$ cat src/rtl/mem_spi_dumper.sv
// mem_spi_dumper: streams a block of result words out of data memory into an
// SPI master, one byte at a time, MSB first within each word.
//
// Ports:
//   clk       system clock, all state updates on posedge
//   rst       synchronous active-low reset
//   start     level, sampled only in IDLE, kicks off the dump
//   mem_addr  byte address to data memory, BASE_ADDR + 4*idx
//   mem_rd    combinational read data for mem_addr
//   spi_wd    registered byte presented to the SPI master
//   spi_send  one-cycle transmit request (valid in SEND while master idle)
//   spi_busy  SPI master busy
//   spi_rdy   one-cycle pulse, byte transfer complete
//   busy      high from leaving IDLE until reaching DONE
//   done      high in DONE, held until reset
module mem_spi_dumper #(
  parameter int unsigned BASE_ADDR = 1728,
  parameter int unsigned N_WORDS   = 127,
  parameter int unsigned CNT_W     = 8
) (
  input  logic        clk,
  input  logic        rst,
  input  logic        start,
  output logic [31:0] mem_addr,
  input  logic [31:0] mem_rd,
  output logic [7:0]  spi_wd,
  output logic        spi_send,
  input  logic        spi_busy,
  input  logic        spi_rdy,
  output logic        busy,
  output logic        done
);

  // Encoding is observed from outside; keep the values fixed.
  typedef enum logic [2:0] {
    IDLE  = 3'd0,
    FETCH = 3'd1,
    SEND  = 3'd2,
    WAIT  = 3'd3,
    DONE  = 3'd4
  } state_e;

  localparam logic [CNT_W-1:0] LAST_IDX = (N_WORDS > 0) ? CNT_W'(N_WORDS - 1) : '0;

  state_e           cs;
  logic [CNT_W-1:0] idx;
  logic [1:0]       byte_cnt;
  logic [31:0]      shreg_q;
  logic [7:0]       spi_wd_q;
  logic             busy_q;
  logic             done_q;

  assign mem_addr = 32'(BASE_ADDR) + (32'(idx) << 2);

  // The request must go out in the very cycle the master frees up, so it is
  // decoded from the state and spi_busy rather than registered.
  assign spi_send = (cs == SEND) && !spi_busy;
  assign spi_wd   = spi_wd_q;
  assign busy     = busy_q;
  assign done     = done_q;

  // spi_wd_q is loaded with the next outgoing byte on entry to SEND, so it is
  // already stable when spi_send rises, and it holds after the final byte.
  always_ff @(posedge clk) begin
    if (!rst) begin
      cs       <= IDLE;
      idx      <= '0;
      byte_cnt <= '0;
      shreg_q  <= '0;
      spi_wd_q <= '0;
      busy_q   <= 1'b0;
      done_q   <= 1'b0;
    end else begin
      case (cs)
        IDLE: begin
          if (start) begin
            if (N_WORDS > 0) begin
              cs     <= FETCH;
              busy_q <= 1'b1;
            end else begin
              cs     <= DONE;
              done_q <= 1'b1;
            end
          end
        end
        FETCH: begin
          shreg_q  <= mem_rd;
          spi_wd_q <= mem_rd[31:24];
          byte_cnt <= '0;
          cs       <= SEND;
        end
        SEND: begin
          if (!spi_busy) cs <= WAIT;
        end
        WAIT: begin
          if (spi_rdy) begin
            shreg_q <= {shreg_q[23:0], 8'h00};
            if (byte_cnt != 2'd3) begin
              byte_cnt <= byte_cnt + 2'd1;
              spi_wd_q <= shreg_q[23:16];
              cs       <= SEND;
            end else if (idx == LAST_IDX) begin
              cs     <= DONE;
              busy_q <= 1'b0;
              done_q <= 1'b1;
            end else begin
              idx <= idx + 1'b1;
              cs  <= FETCH;
            end
          end
        end
        DONE: begin
          cs <= DONE;
        end
        default: begin
          cs <= IDLE;
        end
      endcase
    end
  end

endmodule

$ cat config.mk
export PLATFORM = asap7
export DESIGN_NAME = mem_spi_dumper
export DESIGN_NICKNAME = d
export VERILOG_FILES = /design/src/rtl/mem_spi_dumper.sv
export SDC_FILE = /design/constraint.sdc
export NUM_CORES = 1
export LEC_CHECK = 0
export ABC_AREA = 1
export BUFFER_PORTS_ARGS = -buffer_cell BUFx4_ASAP7_75t_R
export CAP_MARGIN = 20
export CORE_UTILIZATION = 40
export CORNER = BC
export CTS_CLUSTER_SIZE = 24
export DETAILED_ROUTE_END_ITERATION = 10
export HOLD_SLACK_MARGIN = 3.0
export PLACE_DENSITY = 0.63
export REMOVE_ABC_BUFFERS = 1
export SLEW_MARGIN = 10
export SYNTH_ARGS = -nofsm -noshare
export SYNTH_HDL_FRONTEND = slang
export SYNTH_SLANG_ARGS = --single-unit
$ cat constraint.sdc
# times in ps, capacitances in fF
create_clock -name clk -period 243 [get_ports clk]
set_input_delay 12.15 -clock clk [delete_from_list [all_inputs] [get_ports clk]]
set_output_delay 12.15 -clock clk [all_outputs]
set_load 0.5 [all_outputs]
==> metrics.md, run 1 <==
| Metric | Value |
|---|---|
| Critical path data required time | 231 ps |
| Final-stage net count | 455 |
| Leading area contributor after synthesis | DFFHQNx1 |
| Placeable core area | 96.6 µm² |
| Drt via density | 5.63 |
| Endpoint of the most critical setup path | spi_send |
| Least-Margin Pin Slew | 73.9 ps |
| Startpoint class of the critical path | flop |
| Finish-stage setup viols | 0 |
| Pin count of the biggest net entering global routing | 38 |
| Path type of the worst setup path | reg -> out |
| Fraction of layout instances using a drive strength above 1 | 38.4% |
| Global-route congestion overflow total | 0 |
| Synthesis warning total | 1 |
| Most instantiated cells after synthesis | 53 x NAND2x1, 47 x DFFHQNx1, 45 x NOR2x1, 34 x BUFx2, 30 x AO21x1 |
| Area of the mapped netlist | 39.8 µm² |
| Root buf cell | BUFx2 |
| Count of TritonRoute iterations in the first routing pass | 3 |
| Post-synth top area share | 34.4% |
| Number of cells traversed by the worst register-to-register path | 6 |
| Estimated wirelength of the detail-placed design | 522 µm |
| Die ar. | 143 µm² |
| Leading cell types by total area after synthesis | DFFHQNx1 34%, NAND2x1 12%, NOR2x1 9.9%, AO21x1 6.6%, BUFx2 6.2% |
| Type of the most critical hold path | in -> reg |
| Deepest clock path buffer count | 2 |
| CTS resizes | 0 |
| Count of antenna-violating nets left after detailed routing | 0 |
| Clock transition at the registers of the reported paths | 36 ps |
| Final routed DRC violation total | 0 |
| Arrival time at the worst endpoint | 185 ps |
| RSZ-0062 raised after global routing | false |
| Power density over the cells | 14800 nW/µm² |
| Multi-input gate area | 21.3 µm² |
| Count of distinct cell types in the synthesized netlist | 25 |
| Number of DRC markers after the initial detailed-route iteration | 48 |
| Horizontal extent of the die | 12.0 µm |
| Count leader, synth | NAND2x1 |
| Via count of the first global-routing pass | 2610 |
| Setup TNS after final layout | 0 ps |
| Worst setup startpoint | cs[2] |
| Number of antenna repair diodes | 0 |
| Routed vias | 2762 |
| FF-to-FF Start | cs[1] |
| Chip height | 12.0 µm |
| Sequential-to-total area share from yosys stat | 34.4% |
| Fillers | 526 |
| Synthesized instance count | 332 |
| Final weighted congestion of routability-driven global placement | 0.526 |
| Total wirelength of the detailed-routed design | 692 µm |
| Maximum Capacitance Violations | 0 |
| Mean routed wirelength per cell | 1.41 µm |
| First-pass GRT wire length | 1.16 mm |
| Clock Skews | 4.03 ps |
| Number of rows created at floorplan | 36 |
| Worst-Skew Late Latency | 43 ps |
| Number of storage elements in the synthesis netlist | 47 |
| Cell depth of the worst hold path | 5 |
| CTS H-tree depth | 2 |
| Critical path endpoint category | primary output |
| Final critical delay including setup and external delays | 198 ps |
| Power, Total | 740 µW |
| Count of clock tree sinks | 47 |
| Top_reg_cell synth | DFFHQNx1 |
| FMAX | 5060 MHz |
| Worst vdd ir | 3.61 mV |
| Combined global-route utilization of all metal layers | 5.98% |
| Count of final hold-check violations | 0 |
| CTS tree | done |
| Input/output buffers | 57 |
| Share of flip-flops with an asynchronous set or reset after synthesis | 0% |
| IO Pins | 80 |
| Max transition margin | 76.9% |
| Largest fanout of any net on the critical path | 4 |
| Post-route clock period utilization | 81.3% |
| Reg2reg end | shreg_q[19] |
| Storage element area | 13.7 µm² |
| Area delta synth->final | 25.2% |
| Setup slack, reg-to-reg | 48 ps |
| Status | finished, final reports clean |
| Average instance area after synthesis | 0.120 µm² |
| Initial core utilization | 41.2% |
| Fin. max-slew vios | 0 |
| Standby leakage power | 30.0 nW |
| Number of CTS-inserted buffers | 5 |
-- how the worst min path moves through the flow --
stage | start | to
detailed placement | rst | idx[2]
global placement | rst | idx[2]
finish | mem_rd[0] | shreg_q[0]
CTS | mem_rd[7] | shreg_q[7]
global route | mem_rd[7] | shreg_q[7]
floorplan | rst | idx[2]
-- worst max-delay path, cell delays in order, from the launching register on --
cell	delay (ps)
DFFHQNx1	45
BUFx3	21
NAND2x1	20
NOR2x1	18
AND2x2	21
BUFx4	17
-- flip-flops by register name, indices dropped and copies added, names as in the netlist --
| signal | cells |
|---|---|
| shreg_q | 24 |
| idx | 8 |
| spi_wd | 8 |
| cs | 3 |
| byte_cnt | 2 |
| busy | 1 |
| done | 1 |
-- routing by layer --
layer  vias to the layer above  wire length (µm)  global-route usage, %
M7                           -                 0                      0
M6                           0                 0                      0
M5                           0                37                   2.41
M4                          48                54                   2.09
M3                         118               300                   10.5
M2                        1401               300                   14.5
M1                        1195                 -                      -
-- area by class of cell --
type,count,area share (%)
clock buffers,6,1.61
clock inverters,2,0.790
tie cells,22,1.93
multi-input cells,213,42.8
flip-flops and latches,47,27.5
well taps,72,4.21
inverters,30,2.81
repair buffers,99,18.3
-- layout by cell type, fill, tap and decap left out, types with 17 or more instances in the layout --
cell	instances
AO21x1	30
AOI21x1	17
BUFx2	42
BUFx4	57
DFFHQNx1	47
INVx1	26
NAND2x1	53
NOR2x1	45
OA211x2	17
OA21x2	19
TIELOx1	22
-- through the flow --
stage | setup slack (ps) | util, % | hold WS, ps | cell area (µm²) | cells
floorplan | 29.3 | - | 10.9 | 37.4 | 312
global placement | 46.6 | 47.6 | 32.8 | 45.9 | 446
detailed placement | 47.9 | 47.6 | 33.5 | 45.9 | 446
CTS | 45.0 | 51.6 | 7.47 | 49.8 | 491
global route | 37.2 | 51.6 | 6.11 | 49.8 | 491
finish | 45.5 | 51.6 | 8.18 | 49.8 | 491
-- cell families after synthesis --
| group | Yosys count | share of synthesized area [%] |
|---|---|---|
| buffers and inverters | 71 | 11.9 |
| AO/OA/AOI/OAI | 90 | 23.8 |
| AND/OR/NAND/NOR | 118 | 27.8 |
| XOR/XNOR | 5 | 2.01 |
| flip-flops | 47 | 34.4 |
| other | 1 | 0.110 |
-- what timing repair did --
item	in CTS	in global routing
hold buffers	37	0
setup buffers	0	0
hold endpoints to repair	39	0
-- power by group --
group	switching (mW)	leakage, nW	internal, mW	total [mW]
Clock	0.108	0.817	0.0903	0.198
Sequential	0.0165	7.66	0.332	0.348
Combinational	0.0909	21.5	0.102	0.193
Power figures use the tool's default switching activity.
==> run 2: changes to the inputs <==
--- a/config.mk
+++ b/config.mk
@@ -13,7 +13,7 @@
 export CTS_CLUSTER_SIZE = 24
 export DETAILED_ROUTE_END_ITERATION = 10
 export HOLD_SLACK_MARGIN = 3.0
-export PLACE_DENSITY = 0.63
+export PLACE_DENSITY = 0.65
 export REMOVE_ABC_BUFFERS = 1
 export SLEW_MARGIN = 10
 export SYNTH_ARGS = -nofsm -noshare
==> constraint.sdc (replaced) <==
# times in ps, capacitances in fF
create_clock -name clk -period 180 [get_ports clk]
set_input_delay 9 -clock clk [delete_from_list [all_inputs] [get_ports clk]]
set_output_delay 9 -clock clk [all_outputs]
set_load 0.5 [all_outputs]
==> run 2 against run 1 <==
Clock skew down 0.61 ps. Non-clock buffer count up 22. Sequential cell count did not move. Critical path depth decreased by 1. Critical endpoint unchanged. Largest power group unchanged.
==> metrics.md, run 2 (synthesis results as in run 1) <==
| Metric | Value |
|---|---|
| Drt via density | 5.65 (+0.45%) |
| Post-route design area | 51.7 µm² (+3.8%) |
| Number of rows created at floorplan | 36 (unchanged) |
| Path type of the worst setup path | reg -> out |
| FMAX | 5780 MHz |
| Arrival time at the worst endpoint | 164 ps (-21 ps) |
| Final-stage net count | 477 (+4.8%) |
| Leading cell types in the layout, fill and taps excluded | 56 x BUFx4, 51 x NAND2x1, 45 x DFFHQNx1 |
| Count of final hold-check violations | 0 (unchanged) |
| Via count of the first global-routing pass | 2802 (+7.4%) |
| Most common library cell in the layout ignoring fill and taps | BUFx4 |
| Total wirelength of the detailed-routed design | 723 µm (+4.5%) |
| Root buf cell | BUFx2 |
| Number of antenna repair diodes | 0 (unchanged) |
| Worst-Skew Late Latency | 41 ps (-2 ps) |
| Dominant delay contributor by cell family on the critical path | flip-flops |
| CTS H-tree depth | 2 (unchanged) |
| Critical Path Max Stage Delay | 58 ps (+13 ps) |
| Number of CTS-inserted buffers | 5 (unchanged) |
| Instance area after placement | 47.4 µm² (+3.2%) |
| Power density over the cells | 18600 nW/µm² (+26%) |
| Initial core utilization | 41.2% (unchanged) |
| RSZ-0062 raised after global routing | false |
| Count of TritonRoute iterations in the first routing pass | 4 (+1) |
| Global-route congestion overflow total | 0 (unchanged) |
| Critical path endpoint category | primary output |
| Startpoint class of the critical path | flop |
| Largest Register | shreg_q |
| Pin count of the biggest net entering global routing | 25 (-34%) |
| Fin. max-slew vios | 0 (unchanged) |
| Finish-stage setup viols | 0 (unchanged) |
| Combined global-route utilization of all metal layers | 6.19% (+0.21 points) |
| Pre-CTS setup slack | 5.89 ps (-42.0 ps) |
| Area delta synth->final | 29.9% |
| Horizontal extent of the die | 12.0 µm (unchanged) |
| Number of DRC markers after the initial detailed-route iteration | 58 (+21%) |
| Chip height | 12.0 µm (unchanged) |
| Final routed DRC violation total | 0 (unchanged) |
| Type of the most critical hold path | in -> reg |
| Input/output buffers | 57 (unchanged) |
| Standby leakage power | 32.9 nW (+9.5%) |
| Deepest clock path buffer count | 2 (unchanged) |
| Final critical delay including setup and external delays | 173 ps |
| Least-Margin Pin Slew | 72.9 ps (-0.988 ps) |
| Setup slack, reg-to-reg | 8 ps (-40 ps) |
| Setup ws final | 7.10 ps (-38.4 ps) |
| Setup TNS after final layout | 0 ps (unchanged) |
| Clock Skews | 3.42 ps (-0.606 ps) |
| IO Pins | 80 (unchanged) |
| Post-route clock period utilization | 96.1% |
| Mean routed wirelength per cell | 1.41 µm (+0.19%) |
| Placeable core area | 96.6 µm² (unchanged) |
| Status | finished, final reports clean |
| Max reg flops | 24 (unchanged) |
| Count of antenna-violating nets left after detailed routing | 0 (unchanged) |
| Fraction of layout instances using a drive strength above 1 | 43.2% (+4.8 points) |
| Die ar. | 143 µm² (unchanged) |
| Worst vdd ir | 5.07 mV (+41%) |
| Maximum Capacitance Violations | 0 (unchanged) |
| Largest fanout of any net on the critical path | 4 (unchanged) |
| Count of clock tree sinks | 47 (unchanged) |
| Buf/Inv on CP | 1 (-1) |
| CTS tree | done |
| First-pass GRT wire length | 1.20 mm (+3.0%) |
| Max stage delay cell, worst path | DFFHQNx2 |
| Fillers | 516 (-1.9%) |
| Max transition margin | 77.2% (+0.31 points) |
| Critical-path cell list | NAND2x2, NOR2x2, AND2x2, BUFx4 |
| Critical path data required time | 171 ps (-60 ps) |
| Final weighted congestion of routability-driven global placement | 0.536 (+1.9%) |
| Estimated wirelength of the detail-placed design | 552 µm (+5.6%) |
| Clock transition at the registers of the reported paths | 33 ps (-3 ps) |
| Routed vias | 2893 (+4.7%) |
-- run 2: per-stage QoR --
stage	power [mW]	hold WS, ps	instances	util, %
final	0.964	6.39	512	53.6
after global routing	0.994	4.55	512	53.6
after CTS	0.964	5.10	509	53.0
after detailed placement	0.741	30.3	463	49.1
after global placement	0.740	30.2	463	49.1
after floorplan	0.662	7.75	312	-
-- run 2: worst reg2reg max path, delay by kind of cell, from the launching register on --
family,cells,stage delay (ps)
AO/OA/AOI/OAI,1,9
XOR/XNOR,1,26
flip-flops,1,43
buffers and inverters,3,49
AND/OR/NAND/NOR,4,37
-- run 2: worst paths after layout --
kind                                start    endpoint  depth (start not counted)
worst min-delay path            mem_rd[5]  shreg_q[5]                          5
worst max-delay path                cs[0]    spi_send                          4
worst min register to register       done        done                          1
worst max register to register     idx[4]      idx[7]                          9
-- run 2: timing repair --
item	in CTS	in global routing
hold buffers	36	0
setup buffers	3	3
pin swaps	1	3
resized for setup	4	6
hold endpoints to repair	39	0
setup endpoints to repair	2	28
-- run 2: where the power goes --
| part | total (mW) | leakage, nW | internal (mW) | switching [mW] |
|---|---|---|---|---|
| clock network | 0.215 | 0.527 | 0.0810 | 0.134 |
| registers | 0.470 | 7.74 | 0.449 | 0.0218 |
| logic | 0.279 | 24.6 | 0.150 | 0.129 |
| total | 0.964 | 32.9 | 0.679 | 0.285 |
-- run 2: final cells by class --
class	count	area (µm²)	area share [%]
multi-input cells	213	21.8	42.1
flip-flops and latches	47	13.7	26.6
repair buffers	121	11.1	21.4
well taps	72	2.10	4.06
inverters	30	1.40	2.71
tie cells	22	0.962	1.86
clock buffers	6	0.598	1.16
clock inverters	1	0.102	0.197
-- run 2: layer usage --
layer  wire [µm]  track usage, %  vias up
M1             -               -     1238
M2           303            13.8     1492
M3           324            11.8      125
M4            56            2.12       38
M5            38            2.55        0
M6             0               0        0
M7             0               0        -
==> run 3: changes to the inputs <==
--- a/config.mk
+++ b/config.mk
@@ -8,12 +8,12 @@
 export ABC_AREA = 1
 export BUFFER_PORTS_ARGS = -buffer_cell BUFx4_ASAP7_75t_R
 export CAP_MARGIN = 20
-export CORE_UTILIZATION = 40
+export CORE_UTILIZATION = 35
 export CORNER = BC
 export CTS_CLUSTER_SIZE = 24
 export DETAILED_ROUTE_END_ITERATION = 10
 export HOLD_SLACK_MARGIN = 3.0
-export PLACE_DENSITY = 0.65
+export PLACE_DENSITY = 0.59
 export REMOVE_ABC_BUFFERS = 1
 export SLEW_MARGIN = 10
 export SYNTH_ARGS = -nofsm -noshare
==> constraint.sdc (replaced) <==
# times in ps, capacitances in fF
create_clock -name clk -period 150 [get_ports clk]
set_input_delay 7.5 -clock clk [delete_from_list [all_inputs] [get_ports clk]]
set_output_delay 7.5 -clock clk [all_outputs]
set_load 0.5 [all_outputs]
==> run 3 against run 2 <==
The run now ends with setup timing unresolved. Via count is 8.3% higher. Global-route usage is 0.52 points higher. Sequential cell count stayed put. Final cell count is 12% higher. Worst hold slack worse by 3.0 ps. Worst setup slack worse by 27 ps. Largest cell class unchanged.
==> metrics.md, run 3 (synthesis results as in run 1) <==
| Metric | Value |
|---|---|
| Horizontal extent of the die | 12.7 µm (+5.8%) |
| Count of antenna-violating nets left after detailed routing | 0 (unchanged) |
| Internal power component | 966 µW (+42%) |
| Die ar. | 160 µm² (+12%) |
| Root buf cell | BUFx4 |
| RSZ-0062 raised after global routing | true |
| Pin count of the biggest net entering global routing | 31 (+24%) |
| Clock transition at the registers of the reported paths | 21 ps (-12 ps) |
| Largest Register | shreg_q |
| Standby leakage power | 43.4 nW (+32%) |
| Fraction of layout instances using a drive strength above 1 | 53.3% (+10 points) |
| Total wirelength of the detailed-routed design | 840 µm (+16%) |
| Count of placed standard cells including taps | 492 (+6.3%) |
| Largest fanout of any net on the critical path | 3 (-1) |
| Placeable core area | 112 µm² (+16%) |
| Portion of total power attributed to combinational logic | 31.6% (+2.7 points) |
| Share of total power in sequential cells | 41.6% (-7.2 points) |
| Number of DRC markers after the initial detailed-route iteration | 16 (-72%) |
| Buf/Inv on CP | 2 (+1) |
| Share of total power consumed by net switching | 28.2% (-1.4 points) |
| Post-route clock period utilization | 114% |
| Fillers | 611 (+18%) |
| Max transition margin | 84.9% (+7.7 points) |
| Final hold slack | 3.39 ps (-3.00 ps) |
| Deepest clock path buffer count | 2 (unchanged) |
| Number of antenna repair diodes | 0 (unchanged) |
| Finish-stage setup viols | 52 (+52) |
| Routed vias | 3132 (+8.3%) |
| Initial core utilization | 35.5% (-5.7 points) |
| Startpoint class of the critical path | flop |
| Worst vdd ir | 7.50 mV (+48%) |
| Fin. max-slew vios | 0 (unchanged) |
| Maximum Capacitance Violations | 0 (unchanged) |
| Drt via density | 5.49 (-2.9%) |
| Combined global-route utilization of all metal layers | 6.71% (+0.52 points) |
| Critical Path Max Stage Delay | 42 ps (-16 ps) |
| Path type of the worst setup path | reg -> out |
| Critical-path cell list | BUFx3, AND2x4, NOR2x2, XOR2x2, BUFx6f |
| Most common library cell in the layout ignoring fill and taps | BUFx4 |
| Leading cell types in the layout, fill and taps excluded | 56 x BUFx4, 46 x DFFHQNx1, 44 x BUFx2, 44 x BUFx3, 40 x NAND2x1 |
| Number of CTS-inserted buffers | 5 (unchanged) |
| Estimated wirelength of the detail-placed design | 579 µm (+4.9%) |
| M4 wire length | 62 µm (+11%) |
| Dominant delay contributor by cell family on the critical path | flip-flops |
| Pre-CTS setup slack | -14.9 ps (-20.8 ps) |
| Least-Margin Pin Slew | 48.2 ps (-24.7 ps) |
| Violations in the final reports | setup timing |
| Routed wl M3 | 417 µm (+29%) |
| Critical path endpoint category | primary output |
| FMAX | 5870 MHz |
| Relative contribution of the clock network to total power | 26.7% (+4.4 points) |
| Area delta synth->final | 50.5% |
| Clock Skews | 2.84 ps (-0.582 ps) |
| Final-stage net count | 529 (+11%) |
| Worst-Skew Late Latency | 44 ps (+3 ps) |
| Via count of the first global-routing pass | 3236 (+15%) |
| Storage element area | 13.7 µm² (-0.11%) |
| Final routed DRC violation total | 0 (unchanged) |
| Setup ws final | -20.4 ps (-27.5 ps) |
| Multi-input gate area | 23.2 µm² (+6.5%) |
| Mean routed wirelength per cell | 1.47 µm (+4.2%) |
| Global-route congestion overflow total | 0 (unchanged) |
| IO Pins | 80 (unchanged) |
| Critical path data required time | 143 ps (-29 ps) |
| Arrival time at the worst endpoint | 163 ps (about the same) |
| Max reg flops | 24 (unchanged) |
| Detailed-routing wirelength on M2 | 330 µm (+8.9%) |
| Chip height | 12.7 µm (+5.8%) |
| Net switching power | 379 µW (+33%) |
| Power density over the cells | 22400 nW/µm² (+20%) |
| Count of clock tree sinks | 47 (unchanged) |
| CTS H-tree depth | 2 (unchanged) |
| Max stage delay cell, worst path | DFFHQNx1 |
| Highest metal layer with signal wires | M5 |
| Type of the most critical hold path | in -> reg |
| Final critical delay including setup and external delays | 170 ps |
| Count of TritonRoute iterations in the first routing pass | 3 (-1) |
| Count of final hold-check violations | 0 (unchanged) |
| Post-Layout Cell Count | 571 (+12%) |
| Final weighted congestion of routability-driven global placement | 0.502 (-6.4%) |
| Number of rows created at floorplan | 39 (+8.3%) |
| First-pass GRT wire length | 1.43 mm (+20%) |
| CTS tree | done |
| Status | finished with violations |
| Input/output buffers | 57 (unchanged) |
[run 3: changes by cell type in the layout (fill, tap and decap cells not counted), moves of 3 or more]
cell	before	now
NOR2x2	6	9
BUFx2	41	44
NAND2x2	5	16
NAND2x1	51	40
BUFx6f	3	32
BUFx3	25	44
NOR2x1	41	38
[run 3: power groups by stage]
stage	combinational, mW	sequential (mW)	clock, mW
floorplan	0.215	0.579	0
global placement	0.334	0.581	0
detailed placement	0.334	0.581	0
CTS	0.413	0.560	0.364
global route	0.445	0.562	0.374
finish	0.426	0.560	0.360
[run 3: final timing paths]
check,endpoint,from,cells after the start,slack [ps]
setup / recovery,mem_addr[9],idx[4],5,-20
hold / removal,shreg_q[0],mem_rd[0],5,3
setup reg to reg,spi_wd[7],cs[2],8,-18
hold reg to reg,done,done,1,37
[run 3: routing by layer]
| metal | up-vias | track usage, % |
|---|---|---|
| M7 | - | 0 |
| M6 | 0 | 0 |
| M5 | 0 | 2.05 |
| M4 | 47 | 2.31 |
| M3 | 127 | 13.7 |
| M2 | 1619 | 14.6 |
| M1 | 1339 | - |
[run 3: timing repair]
action / 4_1_cts / 5_1_grt
hold buffers: 41 / 0
endpoints found under the hold margin: 39 / 0
setup buffers: 15 / 7
gates resized for setup: 56 / 10
endpoints found under the setup margin: 51 / 52
cloned: 8 / 0
pin swaps: 41 / 25
[run 3: worst reg2reg max path, stage delays in order (launching register included)]
cell      delay, ps
DFFHQNx1         40
BUFx3            18
BUFx6f           14
NAND2x2          13
AO21x2           21
BUFx6f           15
NOR2x2            9
BUFx6f           18
AOI21x1          12
[run 3: per-stage QoR]
step                      power, mW  setup TNS [ps]  utilization [%]  cell area [µm²]
after global placement        0.914            -405             44.7             50.1
after global routing           1.38            -883             53.5             59.9
after CTS                      1.34            -539             52.4             58.7
final                          1.35            -629             53.5             59.9
after floorplan               0.794           -1832                -             37.4
after detailed placement      0.915            -466             44.7             50.1
[run 3: final cells by class]
cell class                      instances  area share (%)
Clock buffer                            7            1.78
Clock inverter                          1           0.170
Inverter                               30            2.46
Multi-Input combinational cell        213            38.7
Sequential cell                        47            22.9
Tap cell                               78            3.80
Tie cell                               22            1.61
Timing Repair Buffer                  173            28.6
